<file path="config.mk">
export PLATFORM = asap7
export DESIGN_NAME = pwm_carrier_ctrl
export DESIGN_NICKNAME = d
export VERILOG_FILES = /design/src/rtl/ddfs_pwm_pkg.sv /design/src/rtl/pwm_tri_counter.sv /design/src/rtl/pwm_carrier_ctrl.sv
export SDC_FILE = /design/constraint.sdc
export NUM_CORES = 1
export LEC_CHECK = 0
export BUFFER_PORTS_ARGS = -buffer_cell BUFx2_ASAP7_75t_R
export CAP_MARGIN = 0
export CORE_MARGIN = 1.2
export CORE_UTILIZATION = 45
export CORNER = BC
export DETAILED_ROUTE_END_ITERATION = 10
export GPL_TIMING_DRIVEN = 0
export PLACE_DENSITY = 0.69
export SYNTH_ARGS = -nofsm -noshare
export SYNTH_HDL_FRONTEND = slang
export SYNTH_SLANG_ARGS = --single-unit
</file>
<file path="constraint.sdc">
# times in ps, capacitances in fF
create_clock -name clk -period 610 [get_ports clk]
set_input_delay 122 -clock clk [delete_from_list [all_inputs] [get_ports clk]]
set_output_delay 122 -clock clk [all_outputs]
set_load 10 [all_outputs]
</file>
<file path="src/rtl/ddfs_pwm_pkg.sv">
// Shared definitions for the PWM triangle-carrier controller.
//   - carrier_state_t : controller FSM state encoding
//   - CARRIER_W/CFG_W : carrier (signed) and config (unsigned) widths
//   - default and limit constants for the carrier configuration
//   - neg_peak()      : signed -peak at carrier width
//   - cfg_is_bad()    : config legality check
package ddfs_pwm_pkg;

  localparam int CARRIER_W = 17;
  localparam int CFG_W     = 16;

  localparam logic [CFG_W-1:0] DEF_PEAK = 16'd32767;
  localparam logic [CFG_W-1:0] DEF_STEP = 16'd64;
  localparam logic [CFG_W-1:0] MAX_PEAK = 16'd32767;

  typedef enum logic [1:0] {
    ST_IDLE = 2'd0,
    ST_RUN  = 2'd1,
    ST_STOP = 2'd2
  } carrier_state_t;

  // -peak as a carrier-width signed value; peak is at most 16 bits unsigned,
  // so one extra sign bit always suffices.
  function automatic logic signed [CARRIER_W-1:0] neg_peak(input logic [CFG_W-1:0] p);
    logic signed [CARRIER_W-1:0] ext;
    ext = $signed({1'b0, p});
    return -ext;
  endfunction

  // A config is unusable if it would stall the carrier (zero step/peak),
  // overflow the signed carrier range, or overshoot both rails in one step.
  function automatic logic cfg_is_bad(input logic [CFG_W-1:0] p, input logic [CFG_W-1:0] s);
    return (p == '0) || (p > MAX_PEAK) || (s == '0) || (s > p);
  endfunction

endpackage

</file>
<file path="src/rtl/pwm_tri_counter.sv">
// Up/down clamping triangle counter.
// Ports:
//   clk, resetn   : clock, asynchronous active-low reset
//   start         : load load_val, direction up, pulse valley
//   adv           : advance one step toward the current rail
//   peak, step    : active amplitude and increment (unsigned)
//   load_val      : value taken on start or when a down step hits the valley
//   tri_out       : signed carrier
//   valley, crest : registered one-cycle rail pulses
//   at_valley     : combinational look-ahead: the next down step reaches -peak
module pwm_tri_counter
  import ddfs_pwm_pkg::*;
(
  input  logic                        clk,
  input  logic                        resetn,
  input  logic                        start,
  input  logic                        adv,
  input  logic [CFG_W-1:0]            peak,
  input  logic [CFG_W-1:0]            step,
  input  logic signed [CARRIER_W-1:0] load_val,
  output logic signed [CARRIER_W-1:0] tri_out,
  output logic                        valley,
  output logic                        crest,
  output logic                        at_valley
);

  logic signed [CARRIER_W-1:0] tri_reg;
  logic                        up_reg;
  logic                        valley_reg;
  logic                        crest_reg;

  // One guard bit beyond the carrier so the overshoot is visible before
  // clamping instead of wrapping.
  logic signed [CARRIER_W:0] tri_ext;
  logic signed [CARRIER_W:0] peak_ext;
  logic signed [CARRIER_W:0] step_ext;
  logic signed [CARRIER_W:0] sum;
  logic signed [CARRIER_W:0] diff;
  logic                      at_crest;

  always_comb begin
    tri_ext   = {tri_reg[CARRIER_W-1], tri_reg};
    peak_ext  = $signed({2'b00, peak});
    step_ext  = $signed({2'b00, step});
    sum       = tri_ext + step_ext;
    diff      = tri_ext - step_ext;
    at_crest  = up_reg && (sum >= peak_ext);
    at_valley = !up_reg && (diff <= -peak_ext);
  end

  always_ff @(posedge clk or negedge resetn) begin
    if (!resetn) begin
      tri_reg    <= '0;
      up_reg     <= 1'b1;
      valley_reg <= 1'b0;
      crest_reg  <= 1'b0;
    end else begin
      valley_reg <= 1'b0;
      crest_reg  <= 1'b0;
      if (start) begin
        tri_reg    <= load_val;
        up_reg     <= 1'b1;
        valley_reg <= 1'b1;
      end else if (adv) begin
        if (up_reg) begin
          if (at_crest) begin
            tri_reg   <= $signed({1'b0, peak});
            up_reg    <= 1'b0;
            crest_reg <= 1'b1;
          end else begin
            tri_reg <= sum[CARRIER_W-1:0];
          end
        end else begin
          if (at_valley) begin
            tri_reg    <= load_val;
            up_reg     <= 1'b1;
            valley_reg <= 1'b1;
          end else begin
            tri_reg <= diff[CARRIER_W-1:0];
          end
        end
      end
    end
  end

  assign tri_out = tri_reg;
  assign valley  = valley_reg;
  assign crest   = crest_reg;

endmodule

</file>
<file path="src/rtl/pwm_carrier_ctrl.sv">
// PWM triangle-carrier controller: run/stop FSM, config handshake and
// shadow (pending) config register around pwm_tri_counter.
// Ports:
//   clk, resetn          : clock, asynchronous active-low reset
//   en                   : run request (level)
//   cfg_valid/cfg_ready  : config handshake; cfg_peak/cfg_step payload
//   tri_out              : signed triangle carrier
//   valley, crest        : one-cycle rail pulses
//   running              : high in RUN and STOP
//   cfg_err              : one-cycle pulse after a rejected config
module pwm_carrier_ctrl
  import ddfs_pwm_pkg::*;
#(
  parameter logic [CFG_W-1:0] DEFAULT_PEAK = DEF_PEAK,
  parameter logic [CFG_W-1:0] DEFAULT_STEP = DEF_STEP
) (
  input  logic                        clk,
  input  logic                        resetn,
  input  logic                        en,
  input  logic                        cfg_valid,
  output logic                        cfg_ready,
  input  logic [CFG_W-1:0]            cfg_peak,
  input  logic [CFG_W-1:0]            cfg_step,
  output logic signed [CARRIER_W-1:0] tri_out,
  output logic                        valley,
  output logic                        crest,
  output logic                        running,
  output logic                        cfg_err
);

  carrier_state_t   state;
  carrier_state_t   state_next;
  logic [CFG_W-1:0] active_peak;
  logic [CFG_W-1:0] active_step;
  logic             pend;
  logic [CFG_W-1:0] pend_peak;
  logic [CFG_W-1:0] pend_step;
  logic             running_reg;
  logic             cfg_err_reg;

  logic                        accept;
  logic                        bad;
  logic                        take;
  logic                        start;
  logic                        adv;
  logic                        valley_evt;
  logic                        at_valley;
  logic signed [CARRIER_W-1:0] load_val;

  assign cfg_ready = (state == ST_IDLE) || !pend;
  assign accept    = cfg_valid && cfg_ready;
  assign bad       = cfg_is_bad(cfg_peak, cfg_step);
  assign take      = accept && !bad;

  always_comb begin
    state_next = state;
    start      = 1'b0;
    adv        = 1'b0;
    valley_evt = 1'b0;
    load_val   = pend ? neg_peak(pend_peak) : neg_peak(active_peak);
    unique case (state)
      ST_IDLE: begin
        if (en) begin
          start      = 1'b1;
          state_next = ST_RUN;
          // A config accepted on the same edge is already the one in force.
          load_val   = neg_peak(take ? cfg_peak : active_peak);
        end
      end
      ST_RUN: begin
        adv        = 1'b1;
        valley_evt = at_valley;
        if (!en) state_next = ST_STOP;
      end
      ST_STOP: begin
        adv        = 1'b1;
        valley_evt = at_valley;
        if (en) begin
          state_next = ST_RUN;
        end else if (at_valley) begin
          state_next = ST_IDLE;
          load_val   = '0;
        end
      end
      default: state_next = ST_IDLE;
    endcase
  end

  always_ff @(posedge clk or negedge resetn) begin
    if (!resetn) begin
      state       <= ST_IDLE;
      active_peak <= DEFAULT_PEAK;
      active_step <= DEFAULT_STEP;
      pend        <= 1'b0;
      pend_peak   <= '0;
      pend_step   <= '0;
      running_reg <= 1'b0;
      cfg_err_reg <= 1'b0;
    end else begin
      state       <= state_next;
      running_reg <= (state_next != ST_IDLE);
      cfg_err_reg <= accept && bad;
      // Only a config pending before this edge is applied; one accepted on
      // the valley edge itself waits for the next valley.
      if (valley_evt && pend) begin
        active_peak <= pend_peak;
        active_step <= pend_step;
        pend        <= 1'b0;
      end
      if (take) begin
        if (state == ST_IDLE) begin
          active_peak <= cfg_peak;
          active_step <= cfg_step;
        end else begin
          pend      <= 1'b1;
          pend_peak <= cfg_peak;
          pend_step <= cfg_step;
        end
      end
    end
  end

  pwm_tri_counter u_cnt (
    .clk       (clk),
    .resetn    (resetn),
    .start     (start),
    .adv       (adv),
    .peak      (active_peak),
    .step      (active_step),
    .load_val  (load_val),
    .tri_out   (tri_out),
    .valley    (valley),
    .crest     (crest),
    .at_valley (at_valley)
  );

  assign running = running_reg;
  assign cfg_err = cfg_err_reg;

endmodule

</file>
Yosys cells after proc, flatten, opt, wreduce, memory -nomap -nowiden --
Cells that the tools add are included.
Word-level totals: register bits 89, bits of input ports 36, output and inout port bits 22, logic and storage cells 86
Cells by class: add/subtract/negate cells 6, magnitude comparators 4, equal/unequal tests 2, mux-type cells 41, bitwise logic cells 1, reductions and logical operators 20
Operators with widths (count):
- two-way mux 17 bit | 9
- two-way mux 16 bit | 7
- negator 16 -> 17 bit | 3
- one-hot mux 17 bit (2 select lines) | 1
- zero test 16 bit | 2
- two-way mux 1 bit | 19
- adder 17 x 17 -> 18 bit | 1
- greater-or-equal comparator 18 x 17 -> 1 bit | 1
- <= comparator 18 bit | 1
- negator 16 -> 18 bit | 1
- subtractor 17 x 17 -> 18 bit | 1
- > comparator 16 x 15 -> 1 bit, second input constant | 1
- > comparator 16 bit | 1
- two-way mux 2 bit | 4
- logical AND 1 bit | 6
- one-hot mux 2 bit (3 select lines) | 1
- logical OR 1 bit | 4
- nonzero test 2 bit | 2
- zero test 1 bit | 3
- equality test 2 x 1 -> 1 bit, second input constant | 1
- equality test 2 bit, second input constant | 1
- zero test 2 bit | 1
- AND reduction 2 bit | 1
- OR reduction 2 bit | 1
- NOT 1 bit | 1

Logic depth before layout (Yosys ltp) --
Gate-level depths: netlist (run 1).
word-level depth 14, gate-level depth with buffers 23, mapped depth without buffers 21

Modules after synthesis --
Synthesis (run 1) repeated with hierarchy kept, for this count alone.
Unflattened totals: cell total of the unflattened synthesis 1335, area, all modules 163.733 sq um
By module, submodules not included:
- pwm_tri_counter | instances 1, cells an instance 714, area an instance 82.669 sq um
- pwm_carrier_ctrl | instances 1, cells an instance 621, area an instance 81.065 sq um

Worst setup path after synthesis (run 1) --
Ideal clock, no wire load.
path type register to register, start register u_cnt.tri_reg[1] (netlist: u_cnt.tri_out[1]), end register u_cnt.tri_reg[15] (netlist: u_cnt.tri_out[15]), library setup time 5.7 ps, arrival 563.8 ps, data required time 604.3 ps, setup slack 40.4 ps, stages on the path, launching flop included 24, buffers on the path 2, period minus slack after synthesis 569.6 ps, cell sequence DFFASRHQNx1 -> INVx1 -> FAx1 -> MAJx2 -> OA21x2 -> OAI21x1 -> OAI21x1 -> OA21x2 -> MAJx2 -> MAJx2 -> FAx1 -> INVx1 -> FAx1 -> OA22x2 -> OAI21x1 -> OR5x1 -> OA31x2 -> OA21x2 -> BUFx2 -> NOR2x1 -> BUFx2 -> OA21x2 -> AO221x1 -> AO32x1
On the way: word-level cells in the longest chain between the ends 10
Ends and longest elaborated chain:
- start: declaration | line pwm_tri_counter.sv:27 | logic signed [CARRIER_W-1:0] tri_reg;
- start signal: assignment | line pwm_tri_counter.sv:61 | tri_reg <= load_val;
- start signal: assignment | line pwm_tri_counter.sv:67 | tri_reg <= $signed({1'b0, peak});
- start signal: assignment | line pwm_tri_counter.sv:71 | tri_reg <= sum[CARRIER_W-1:0];
- subtractor 17 x 17 -> 18 bit | line pwm_tri_counter.sv:46 | diff = tri_ext - step_ext;
- <= comparator 18 bit | line pwm_tri_counter.sv:48 | at_valley = !up_reg && (diff <= -peak_ext);
- logical AND 1 bit | line pwm_tri_counter.sv:48
- two-way mux 17 bit | line pwm_carrier_ctrl.sv:80 | end else if (at_valley) begin
- two-way mux 17 bit | line pwm_carrier_ctrl.sv:78 | if (en) begin
- one-hot mux 17 bit (2 select lines) | line pwm_carrier_ctrl.sv:61 | unique case (state)
- two-way mux 17 bit | line pwm_tri_counter.sv:74 | if (at_valley) begin
- two-way mux 17 bit | line pwm_tri_counter.sv:65 | if (up_reg) begin
- two-way mux 17 bit | line pwm_tri_counter.sv:64 | end else if (adv) begin
- two-way mux 17 bit * | line pwm_tri_counter.sv:60 | if (start) begin
Every way passes the cells marked *; elsewhere a longest branch is shown, timed or not. The select of a mux whose other input is x is not followed. A chain may end at the register's enable or synchronous reset.

Worst setup path after layout (run 1) --
Same ends and word-level chain as after synthesis.

==> impl_results.md, run 1 <==
* Placeable Area at 343.0 sq um
* Post-DP Area at 170.6 sq um
* Clk sinks at 89
* Initial core utilization at 46.01%
* Non-Filler Instances at 1576
* CTS resizes at 0
* Final Skew at 4.482 ps
* Fmax at 1677 MHz
* Setup-violating endpoint count in the final report at 0
* Synth Register Bits at 89
* Grt ovf at 0
* Largest net degree at the start of global routing at 35
* Antenna Cells at 0
* Final Cycle Share at 97.77%
* DR vias at 13440
* Cells after Synth at 1275
* Die W at 21.13 microns
* Die height at 21.13 microns
* Critical path class: flop to flop
* Fraction of the mapped netlist area in compound gates at 33.45%
* HP Class: flop to flop
* Area delta synth->final at 9.302%
* CTS tree: built
* Final min period at 596.4 ps
* Placed cells at 1557
* CP max stage cell: DFFASRHQNx1
* Status: finished, final reports clean
* Mean Syn Cell Area at 0.1238 sq um
* Final antenna-violating net count at 0
* Critical Path, Cell by Cell: INVx1 > FAx1 > MAJx2 > OA21x2 > OAI21x1 > OAI21x1 > OA21x2 > MAJx2 > MAJx2 > FAx1 > INVx1 > FAx1 > OA22x2 > OAI21x1 > OR5x1 > OA31x2 > OA21x2 > BUFx2 > NOR2x1 > BUFx2 > OA21x2 > AO221x1 > AO32x1
* Final hold vios at 0
* Register area share after synthesis at 21.37%
* Clock Tree Root: BUFx4
* DRC Markers at 0
* Worst hold stages at 2
* I/O pins at 58
* Count of final max-slew check failures at 0
* First-pass GRT wire length at 6554 microns
* Worst skew pair latency at 52 ps
* Routability cong. at 0.6394
* Vias in the first global route at 11790
* CP top delay family: compound AO/OA/AOI/OAI gates
* Clk buf depth at 2
* CP Launch Type: flop
* Wire length per cell at 2.796 microns
* Netlist Area Pre-Place at 157.8 sq um
* Synth warn at 1
* First DRT Iteration DRCs at 346
* Relative slew slack at 68.65%
* Final instance area at 172.5 sq um
* Register area at 33.74 sq um
* Post-Route WL at 4407 microns
* Port buffer count at 55
* Worst Setup End Kind: flop
* HPWL Detailed at 3553 microns
* Max-cap violations at 0
* WP data arrival at 634 ps
* Hold_ws at 48.24 ps
* WP data required at 647 ps
* Post-synthesis xor/xnor area fraction at 10.88%
* Multi-input gate area at 112.5 sq um
* Max reg flops at 17
* Simple-gate share of the synthesized area at 24.57%
* R2R depth at 23
* Unrepaired setup endpoints after global routing: no
* Slew @ Worst Pin at 100.3 ps
* Main synth FF type: DFFASRHQNx1
* DRT Pass-1 Iters at 4
* Critical Path Stages at 23
* Fill count at 1900
* Reg clk slew, reported paths at 22 ps
* CTS Buf Count at 9
* Share of layout cells above drive strength 1 at 38.68%
* All-Layer GR Usage at 11.52%
* Routed vias/inst at 8.529
* Fraction of registers with async set/reset at 100.0%
* Adder-cell share of the synthesized area at 2.355%
* # H-tree levels at 3
* Final #Nets at 1478
* CP max stage delay at 53 ps
* Max FO, Critical Path at 10
* CP dominant cell by count: OA21x2
* Die footprint at 446.4 sq um
* Buf/Inv on CP at 4
* Std-Cell Rows at 68
* Setup tns final at 0 ps
* Synth unique cells at 49
* Largest family of logic cells by synthesized area: compound AO/OA/AOI/OAI gates
==> repair_timing <==
| action | CTS | global route |
|---|---|---|
| hold buffers | 0 | 0 |
| setup buffers | 0 | 4 |
| setup endpoints to repair | 0 | 10 |
==> cell usage after synthesis (all sizes together), types with 23 or more instances <==
cell type  number  share of area (%)
AND2           78                4.3
AND3           51                2.9
AND4           25                1.6
AO21          138                7.6
AO32           28                2.1
BUF            93                4.6
DFFASRHQN      89                 21
INV            96                2.7
NAND2          85                4.7
NOR2           68                3.8
OA21           52                3.4
OA211          50                3.7
OA22           25                2.3
OAI21          51                3.8
OR2            23                1.3
OR3            37                2.1
XNOR2          74                7.5
XOR2           33                3.4
==> layout make-up <==
type                       count  area share [%]
buffer                        93           4.242
clock buffer                  10          0.6338
clock inverter                 5          0.2620
inverter                      96           2.476
multi-input combinational    996           65.19
sequential                    89           19.56
tap                          136           2.299
tie                           89           2.256
timing repair buffer          62           3.085
==> tightest hold or removal path, stage by stage (launching register included) <==
cell	delay, ps
DFFASRHQNx1	40
INVx1	7
AND2x2	15
==> cell families after synthesis <==
| logic type | count (synthesis) |
|---|---|
| compound gates | 447 |
| simple gates | 417 |
| buf+inv | 189 |
| xor+xnor | 107 |
| flops | 89 |
| fa+ha+maj | 25 |
| other cells | 1 |
==> layer usage <==
layer	wire, microns	vias up	track usage, %
M3	2251	1005	24.76
M5	56	0	1.404
M1	-	4828	-
M6	0	0	0
M4	498	65	2.541
M2	1600	7544	26.73
M7	0	-	0
==> final timing paths <==
kind | endpoint | from | slack [ps]
worst min register to register | pend_step[15]$_DFFE_PN0P_ | pend_step[15]$_DFFE_PN0P_ | 48
worst max register to register | u_cnt.tri_out[15]$_DFFE_PN0P_ | u_cnt.tri_out[1]$_DFFE_PN0P_ | 14
max in group asynchronous | active_peak[14]$_DFF_PN1_ | resetn | 458
worst min-delay path | pend_step[15]$_DFFE_PN0P_ | pend_step[15]$_DFFE_PN0P_ | 48
min in group asynchronous | pend_step[1]$_DFFE_PN0P_ | resetn | 73
worst max-delay path | u_cnt.tri_out[15]$_DFFE_PN0P_ | u_cnt.tri_out[1]$_DFFE_PN0P_ | 14
==> layout by cell type (no fill, tap or decap), types with 33 or more instances in the layout <==
cell type	n
AO21x1	138
BUFx2	133
INVx1	92
DFFASRHQNx1	89
TIEHIx1	89
NAND2x1	85
AND2x2	78
XNOR2x2	73
NOR2x1	68
OA21x2	52
OAI21x1	51
OA211x2	50
AND3x1	50
OR3x1	37
XOR2x2	33
==> stage by stage <==
stage / utilization, % / worst slack, ps
floorplan: - / 40.44
detailed placement: 49.74 / 9.128
CTS: 50.19 / 1.859
global placement: 49.46 / 11.78
finish: 50.29 / 13.63
global route: 50.29 / 1.888
Power of run 1 is not shown: default switching activity piles up to over one toggle a cycle in this logic, so the estimate is an artifact.
==> run 2, diff against run 1 <==
- CORE_ASPECT_RATIO: unset -> 1.1
- CTS_BUF_LIST: unset -> BUFx8_ASAP7_75t_R
- PLACE_DENSITY: 0.69 -> unset
==> run 2 against run 1 <==
  * Global-route usage rose by 0.73 points
  * Via count decreased by 1.2%
  * Die area barely moved
  * Cell count increased by 0.38%
  * Sequential cell count unchanged
  * Clock skew fell by 0.91 ps
  * Highest routed layer unchanged
  * Register-to-register slack better by 3 ps
  * Hold slack got worse by 1.2 ps
  * Critical path depth unchanged
  * Critical endpoint is now u_cnt.tri_out[13]$_DFFE_PN0P_
  * Clock-buffer cell count is 1 lower
  * First-iteration DRC count is 17% lower
  * Sequential share of layout area down 0.095 points
==> impl_results.md, run 2 (synthesis results as in run 1) <==
* Final Cycle Share at 97.34% (-0.42 points)
* Placed cells at 1564 (+0.45%)
* Routed wl M4 at 375 microns (-25%)
* Clk sinks at 89 (unchanged)
* Die height at 22.04 microns (+4.3%)
* First-pass GRT wire length at 6745 microns (+2.9%)
* Wire length per cell at 2.899 microns (+3.7%)
* Most frequent cells in the layout: 138 x AO21x1, 133 x BUFx2, 93 x INVx1
* Fmax at 1684 MHz (+0.43%)
* Worst skew pair latency at 44 ps (-8 ps)
* Unrepaired setup endpoints after global routing: no
* Max-cap violations at 0 (unchanged)
* Relative slew slack at 65.24% (-3.4 points)
* Critical path class: flop to flop
* HPWL Detailed at 3676 microns (+3.5%)
* WP data required at 650 ps (+3 ps)
* Worst Setup End Kind: flop
* Initial core utilization at 45.70% (-0.31 points)
* M2 Routed Length at 1728 microns (+8.0%)
* First DRT Iteration DRCs at 287 (-17%)
* Commonest non-fill, non-tap cell in the layout: AO21x1
* Vias in the first global route at 11590 (-1.7%)
* Routed vias/inst at 8.391 (-1.6%)
* WP data arrival at 634 ps (about the same)
* Final instance area at 173.4 sq um (+0.49%)
* Clock Tree Root: BUFx8
* # H-tree levels at 3 (unchanged)
* Placeable Area at 345.4 sq um (+0.68%)
* Post-Route WL at 4586 microns (+4.1%)
* Area delta synth->final at 9.838%
* Max FO, Critical Path at 10 (unchanged)
* Non-Filler Instances at 1582 (+0.38%)
* CTS tree: built
* Final Skew at 3.570 ps (-0.9113 ps)
* Die W at 20.26 microns (-4.1%)
* All-Layer GR Usage at 12.25% (+0.73 points)
* DR vias at 13270 (-1.2%)
* Clk buf depth at 2 (unchanged)
* Setup tns final at 0 ps (unchanged)
* Grt ovf at 0 (unchanged)
* Reg clk slew, reported paths at 16 ps (-6 ps)
* CTS Buf Count at 9 (unchanged)
* Final min period at 593.8 ps (-2.576 ps)
* I/O pins at 58 (unchanged)
* Count of final max-slew check failures at 0 (unchanged)
* Final Core Density at 50.20% (-0.095 points)
* HP Class: flop to flop
* Final #Nets at 1475 (-0.20%)
* DRC Markers at 0 (unchanged)
* Final hold vios at 0 (unchanged)
* DRT Pass-1 Iters at 4 (unchanged)
* Status: finished, final reports clean
* Post-DP Area at 170.5 sq um (about the same)
* Port buffer count at 55 (unchanged)
* CP Launch Type: flop
* Slew @ Worst Pin at 111.2 ps (+10.94 ps)
* Max reg flops at 17 (unchanged)
* Final antenna-violating net count at 0 (unchanged)
* Antenna Cells at 0 (unchanged)
* Largest net degree at the start of global routing at 37 (+5.7%)
* Die footprint at 446.5 sq um (about the same)
* Std-Cell Rows at 72 (+5.9%)
* M3 WL post-DR at 2410 microns (+7.1%)
* CTS resizes at 0 (unchanged)
* Share of layout cells above drive strength 1 at 38.53% (-0.15 points)
* Routability cong. at 0.6016 (-5.9%)
* Setup-violating endpoint count in the final report at 0 (unchanged)
* Fill count at 1968 (+3.6%)
## run 2: changes by cell type in the layout (fill, tap and decap cells not counted)
cell,change
BUFx16f,-1
CKINVDCx5p33,+1
CKINVDCx6p67,+1
INVx4,+3
BUFx4,-9
INVx1,+1
INVx5,-2
INVx3,-2
BUFx3,-2
BUFx8,+8
## run 2: stage by stage
step / hold WS [ps] / setup WS, ps
finish: 47.04 / 16.20
global route: 49.01 / 2.713
detailed placement: 46.99 / 8.596
global placement: 46.68 / 8.111
floorplan: 43.64 / 40.44
CTS: 47.31 / 2.923
## run 2: layer usage
metal	part of all wire [%]	track usage (%)
M7	0	0
M5	1.5	2.112
M3	53	27.00
M2	38	27.70
M6	0	0
M4	8.2	2.062
## run 2: area by class of cell
| type | count | area (sq um) | share of cell area [%] |
|---|---|---|---|
| Tap cell | 144 | 4.199 | 2.422 |
| Clock buffer | 9 | 1.575 | 0.9082 |
| Clock inverter | 7 | 1.079 | 0.6223 |
| Multi-Input combinational cell | 996 | 112.5 | 64.87 |
| Sequential cell | 89 | 33.74 | 19.46 |
| Buffer | 93 | 7.319 | 4.222 |
| Timing Repair Buffer | 59 | 4.826 | 2.784 |
| Tie cell | 89 | 3.893 | 2.245 |
| Inverter | 96 | 4.272 | 2.464 |
## run 2: what timing repair did
item | CTS | global route
hold endpoints to repair | 0 | 0
endpoints found under the setup margin | 0 | 9
hold buffers | 0 | 0
setup buffers | 0 | 2
## run 2: path summary, 6_finish.rpt
kind,depth (start not counted),startpoint,slack [ps],endpoint
max,23,active_step[1]$_DFF_PN0_,16,u_cnt.tri_out[13]$_DFFE_PN0P_
min,2,pend_step[15]$_DFFE_PN0P_,47,pend_step[15]$_DFFE_PN0P_
max reg2reg,23,active_step[1]$_DFF_PN0_,16,u_cnt.tri_out[13]$_DFFE_PN0P_
min reg2reg,2,pend_step[15]$_DFFE_PN0P_,47,pend_step[15]$_DFFE_PN0P_
max in group asynchronous,2,resetn,436,active_peak[13]$_DFF_PN1_
min in group asynchronous,1,resetn,88,u_cnt.crest$_DFF_PN0_
## run 2: worst max-delay path: stages, from the launching register on
cell	delay, ps
DFFASRHQNx1	58
INVx1	29
FAx1	33
MAJx2	29
OA21x2	23
OAI21x1	18
OAI21x1	12
OA21x2	22
MAJx2	21
MAJx2	21
FAx1	15
INVx1	15
FAx1	50
OA22x2	29
OAI21x1	7
OR5x1	22
OA31x2	23
OA21x2	16
BUFx2	23
NOR2x1	13
BUFx2	27
AND3x1	18
OR4x1	27
AO32x1	25
Power of run 2 is left out for the same reason.
==> run 3, diff against run 2 <==
- SYNTH_HIERARCHICAL: unset -> 1
- SYNTH_MINIMUM_KEEP_SIZE: unset -> 0
==> run 3 against run 2 <==
  * Via count is 2.7% higher
  * Core utilization increased by 0.34 points
  * Wire length is 2.2% higher
  * Final area grew 4.3%
  * Hold slack lost 6.1 ps
  * Die area is 3.3% higher
  * Register-to-register slack got worse by 7 ps
  * Setup slack worse by 7.2 ps
  * First-iteration DRC count is 25% higher
  * Cell count up 4.4%
  * Non-clock buffer count is 2 higher
  * Sequential cell count stayed put
==> impl_results.md, run 3 <==
* Main synth FF type: DFFASRHQNx1
* Reg clk slew, reported paths at 16 ps (about the same)
* Adder-cell share of the synthesized area at 2.173% (-0.18 points)
* Status: finished, final reports clean
* First DRT Iteration DRCs at 358 (+25%)
* DRC Markers at 0 (unchanged)
* HP Class: flop to flop
* Post-synth top area share at 20.61% (-0.77 points)
* M3 WL post-DR at 2503 microns (+3.9%)
* Clk buf depth at 2 (unchanged)
* CP max stage cell: DFFASRHQNx1
* Critical path class: flop to flop
* Final Cycle Share at 98.52% (+1.2 points)
* CTS tree: built
* Register area share after synthesis at 20.61% (-0.77 points)
* Fill count at 2046 (+4.0%)
* Antenna Cells at 0 (unchanged)
* All-Layer GR Usage at 11.94% (-0.31 points)
* Wire length per cell at 2.838 microns (-2.1%)
* Post-DP Area at 176.4 sq um (+3.4%)
* Final #Nets at 1538 (+4.3%)
* Routed wl M4 at 330 microns (-12%)
* Synth area leaders: DFFASRHQNx1 21%, XNOR2x2 9.1%, AO21x1 7.5%, AND2x2 4.3%, NOR2x1 4.2%
* Max-cap violations at 0 (unchanged)
* DR vias at 13630 (+2.7%)
* Die height at 22.41 microns (+1.6%)
* I/O pins at 58 (unchanged)
* Fraction of registers with async set/reset at 100.0% (unchanged)
* Vias in the first global route at 11920 (+2.8%)
* HPWL Detailed at 3754 microns (+2.1%)
* Commonest non-fill, non-tap cell in the layout: AO21x1
* Critical Path, Cell by Cell: INVx3 > OR5x1 > OR4x2 > OR4x1 > OR5x1 > OR2x6 > AO32x1 > AND5x1 > OA211x2 > AO221x1 > BUFx6f > AO21x2 > INVx4 > BUFx12f > AO21x1 > NAND2x1 > BUFx3 > OA21x2 > AO21x1 > INVx1 > OR2x2 > NOR2x1 > OR5x1 > OA21x2
* Routed vias/inst at 8.255 (-1.6%)
* Synth warn at 33 (+32)
* Largest net degree at the start of global routing at 38 (+2.7%)
* Final min period at 601.0 ps (+7.174 ps)
* Clk sinks at 89 (unchanged)
* Simple-gate share of the synthesized area at 24.21% (-0.36 points)
* # H-tree levels at 3 (unchanged)
* Final antenna-violating net count at 0 (unchanged)
* Final Skew at 3.402 ps (-0.1687 ps)
* Port buffer count at 54 (-1.8%)
* Mean Syn Cell Area at 0.1226 sq um (-0.93%)
* Count of final max-slew check failures at 0 (unchanged)
* Std-Cell Rows at 73 (+1.4%)
* Initial core utilization at 45.78% (+0.082 points)
* Final instance area at 180.7 sq um (+4.3%)
* DRT Pass-1 Iters at 4 (unchanged)
* Clock Tree Root: BUFx8
* Final hold vios at 0 (unchanged)
* Relative slew slack at 61.75% (-3.5 points)
* Worst skew pair latency at 45 ps (about the same)
* Most frequent cells in the layout: 140 x AO21x1, 129 x BUFx2, 124 x INVx1
* Share of layout cells above drive strength 1 at 38.14% (-0.39 points)
* Buf/Inv on CP at 6 (+2)
* Max reg flops at 17 (unchanged)
* CTS Buf Count at 9 (unchanged)
* Post-synthesis xor/xnor area fraction at 12.44% (+1.6 points)
* CP max stage delay at 49 ps (-9 ps)
* Worst setup margin at 9.028 ps (-7.174 ps)
* Placeable Area at 357.6 sq um (+3.5%)
* Cells after Synth at 1335 (+4.7%)
* M2 Routed Length at 1741 microns (+0.75%)
* WP data required at 650 ps (about the same)
* Grt ovf at 0 (unchanged)
* Most common cell in the netlist: AO21x1
* Slew @ Worst Pin at 122.4 ps (+11.16 ps)
* Die footprint at 461.3 sq um (+3.3%)
* Setup-violating endpoint count in the final report at 0 (unchanged)
* Max FO, Critical Path at 13 (+3)
* Synth Register Bits at 89 (unchanged)
* Synth unique cells at 50 (+2.0%)
* WP data arrival at 641 ps (+7 ps)
* Fmax at 1664 MHz (-1.2%)
* Post-Route WL at 4686 microns (+2.2%)
* Worst Setup End Kind: flop
* Unrepaired setup endpoints after global routing: no
* First-pass GRT wire length at 6898 microns (+2.3%)
* Hold_buf cts at 0 (unchanged)
* Routability cong. at 0.6072 (+0.93%)
* Netlist Area Pre-Place at 163.7 sq um (+3.7%)
* Largest family of logic cells by synthesized area: compound AO/OA/AOI/OAI gates
* Dpl ws at -28.98 ps (-37.57 ps)
* CP top delay family: simple AND/OR/NAND/NOR gates
* Die W at 20.59 microns (+1.6%)
* CP dominant cell by count: OR5x1
* Synth top cells by count: 140 x AO21x1, 131 x INVx1, 93 x XNOR2x2
* Fraction of the mapped netlist area in compound gates at 32.78% (-0.67 points)
* CP Launch Type: flop
* Area delta synth->final at 10.39%
* Post-synth top area cell: DFFASRHQNx1
run 3: cell types whose count changed in the layout (fill, tap and decap cells not counted), sizes merged, moves of 17 or more:
cell / previous run / this run
OA22: 25 / 8
NAND2: 85 / 63
OAI21: 51 / 22
XNOR2: 74 / 93
AOI211: 7 / 34
INV: 101 / 135
AND3: 51 / 70
run 3: final timing paths:
kind	slack (ps)	from	to	cells past startpoint
max in group asynchronous	399	resetn	active_peak[13]$_DFF_PN1_	3
hold / removal	41	pend_step[15]$_DFFE_PN0P_	pend_step[15]$_DFFE_PN0P_	1
hold reg to reg	41	pend_step[15]$_DFFE_PN0P_	pend_step[15]$_DFFE_PN0P_	1
min in group asynchronous	88	resetn	u_cnt/tri_out[6]$_DFFE_PN0P_	1
setup / recovery	9	active_peak[4]$_DFF_PN1_	u_cnt/tri_out[5]$_DFFE_PN0P_	24
setup reg to reg	9	active_peak[4]$_DFF_PN1_	u_cnt/tri_out[5]$_DFFE_PN0P_	24
run 3: logic make-up (layout without fill, tap and decap cells):
family,count (synthesis),after routing
adder cells (fa/ha/maj),26,26
flip-flops,89,89
XOR/XNOR,127,127
other,2,89
buffers and inverters,219,302
AO/OA/AOI/OAI,442,442
AND/OR/NAND/NOR,430,430
run 3: area by class of cell:
cell class / instances / area [sq um] / area share (%)
Buffer: 87 / 6.867 / 3.799
Clock buffer: 9 / 1.575 / 0.8712
Clock inverter: 7 / 1.648 / 0.9115
Inverter: 132 / 5.934 / 3.283
Multi-Input combinational cell: 1025 / 117.3 / 64.89
Sequential cell: 89 / 33.74 / 18.67
Tap cell: 146 / 4.257 / 2.355
Tie cell: 89 / 3.893 / 2.154
Timing Repair Buffer: 67 / 5.540 / 3.065
run 3: worst register-to-register path, stage delays in order, from the launching register on:
cell and delay [ps]:
DFFASRHQNx1 49, INVx3 15, OR5x1 44, OR4x2 40
OR4x1 38, OR5x1 42, OR2x6 25, AO32x1 26
AND5x1 18, OA211x2 28, AO221x1 23, BUFx6f 16
AO21x2 27, INVx4 12, BUFx12f 18, AO21x1 19
NAND2x1 8, BUFx3 20, OA21x2 21, AO21x1 19
INVx1 7, OR2x2 17, NOR2x1 7, OR5x1 36
OA21x2 21
run 3: what timing repair did:
| action | CTS | global route |
|---|---|---|
| pin swaps | 2 | 5 |
| endpoints found under the hold margin | 0 | 0 |
| setup buffers | 5 | 6 |
| gates resized for setup | 6 | 4 |
| endpoints found under the setup margin | 2 | 1 |
run 3: metrics by stage:
step | hold slack [ps] | instances | util [%] | TNS (ps)
2_1_floorplan | 38.35 | 1422 | - | 0
3_3_place_gp | 41.04 | 1622 | 49.14 | -30.79
3_5_place_dp | 41.32 | 1624 | 49.32 | -30.04
4_1_cts | 41.54 | 1645 | 50.38 | 0
5_1_grt | 43.18 | 1651 | 50.54 | 0
6_report | 40.97 | 1651 | 50.54 | 0
run 3: layer usage:
metal  up-vias  GRT usage, %  part of all wire [%]
M1        5009             -                     -
M4          75         1.677                   7.0
M6           0             0                     0
M3         793         26.94                    53
M5           0         2.671                   2.3
M7           -             0                     0
M2        7752         26.05                    37
Power of run 3 is left out for the same reason.
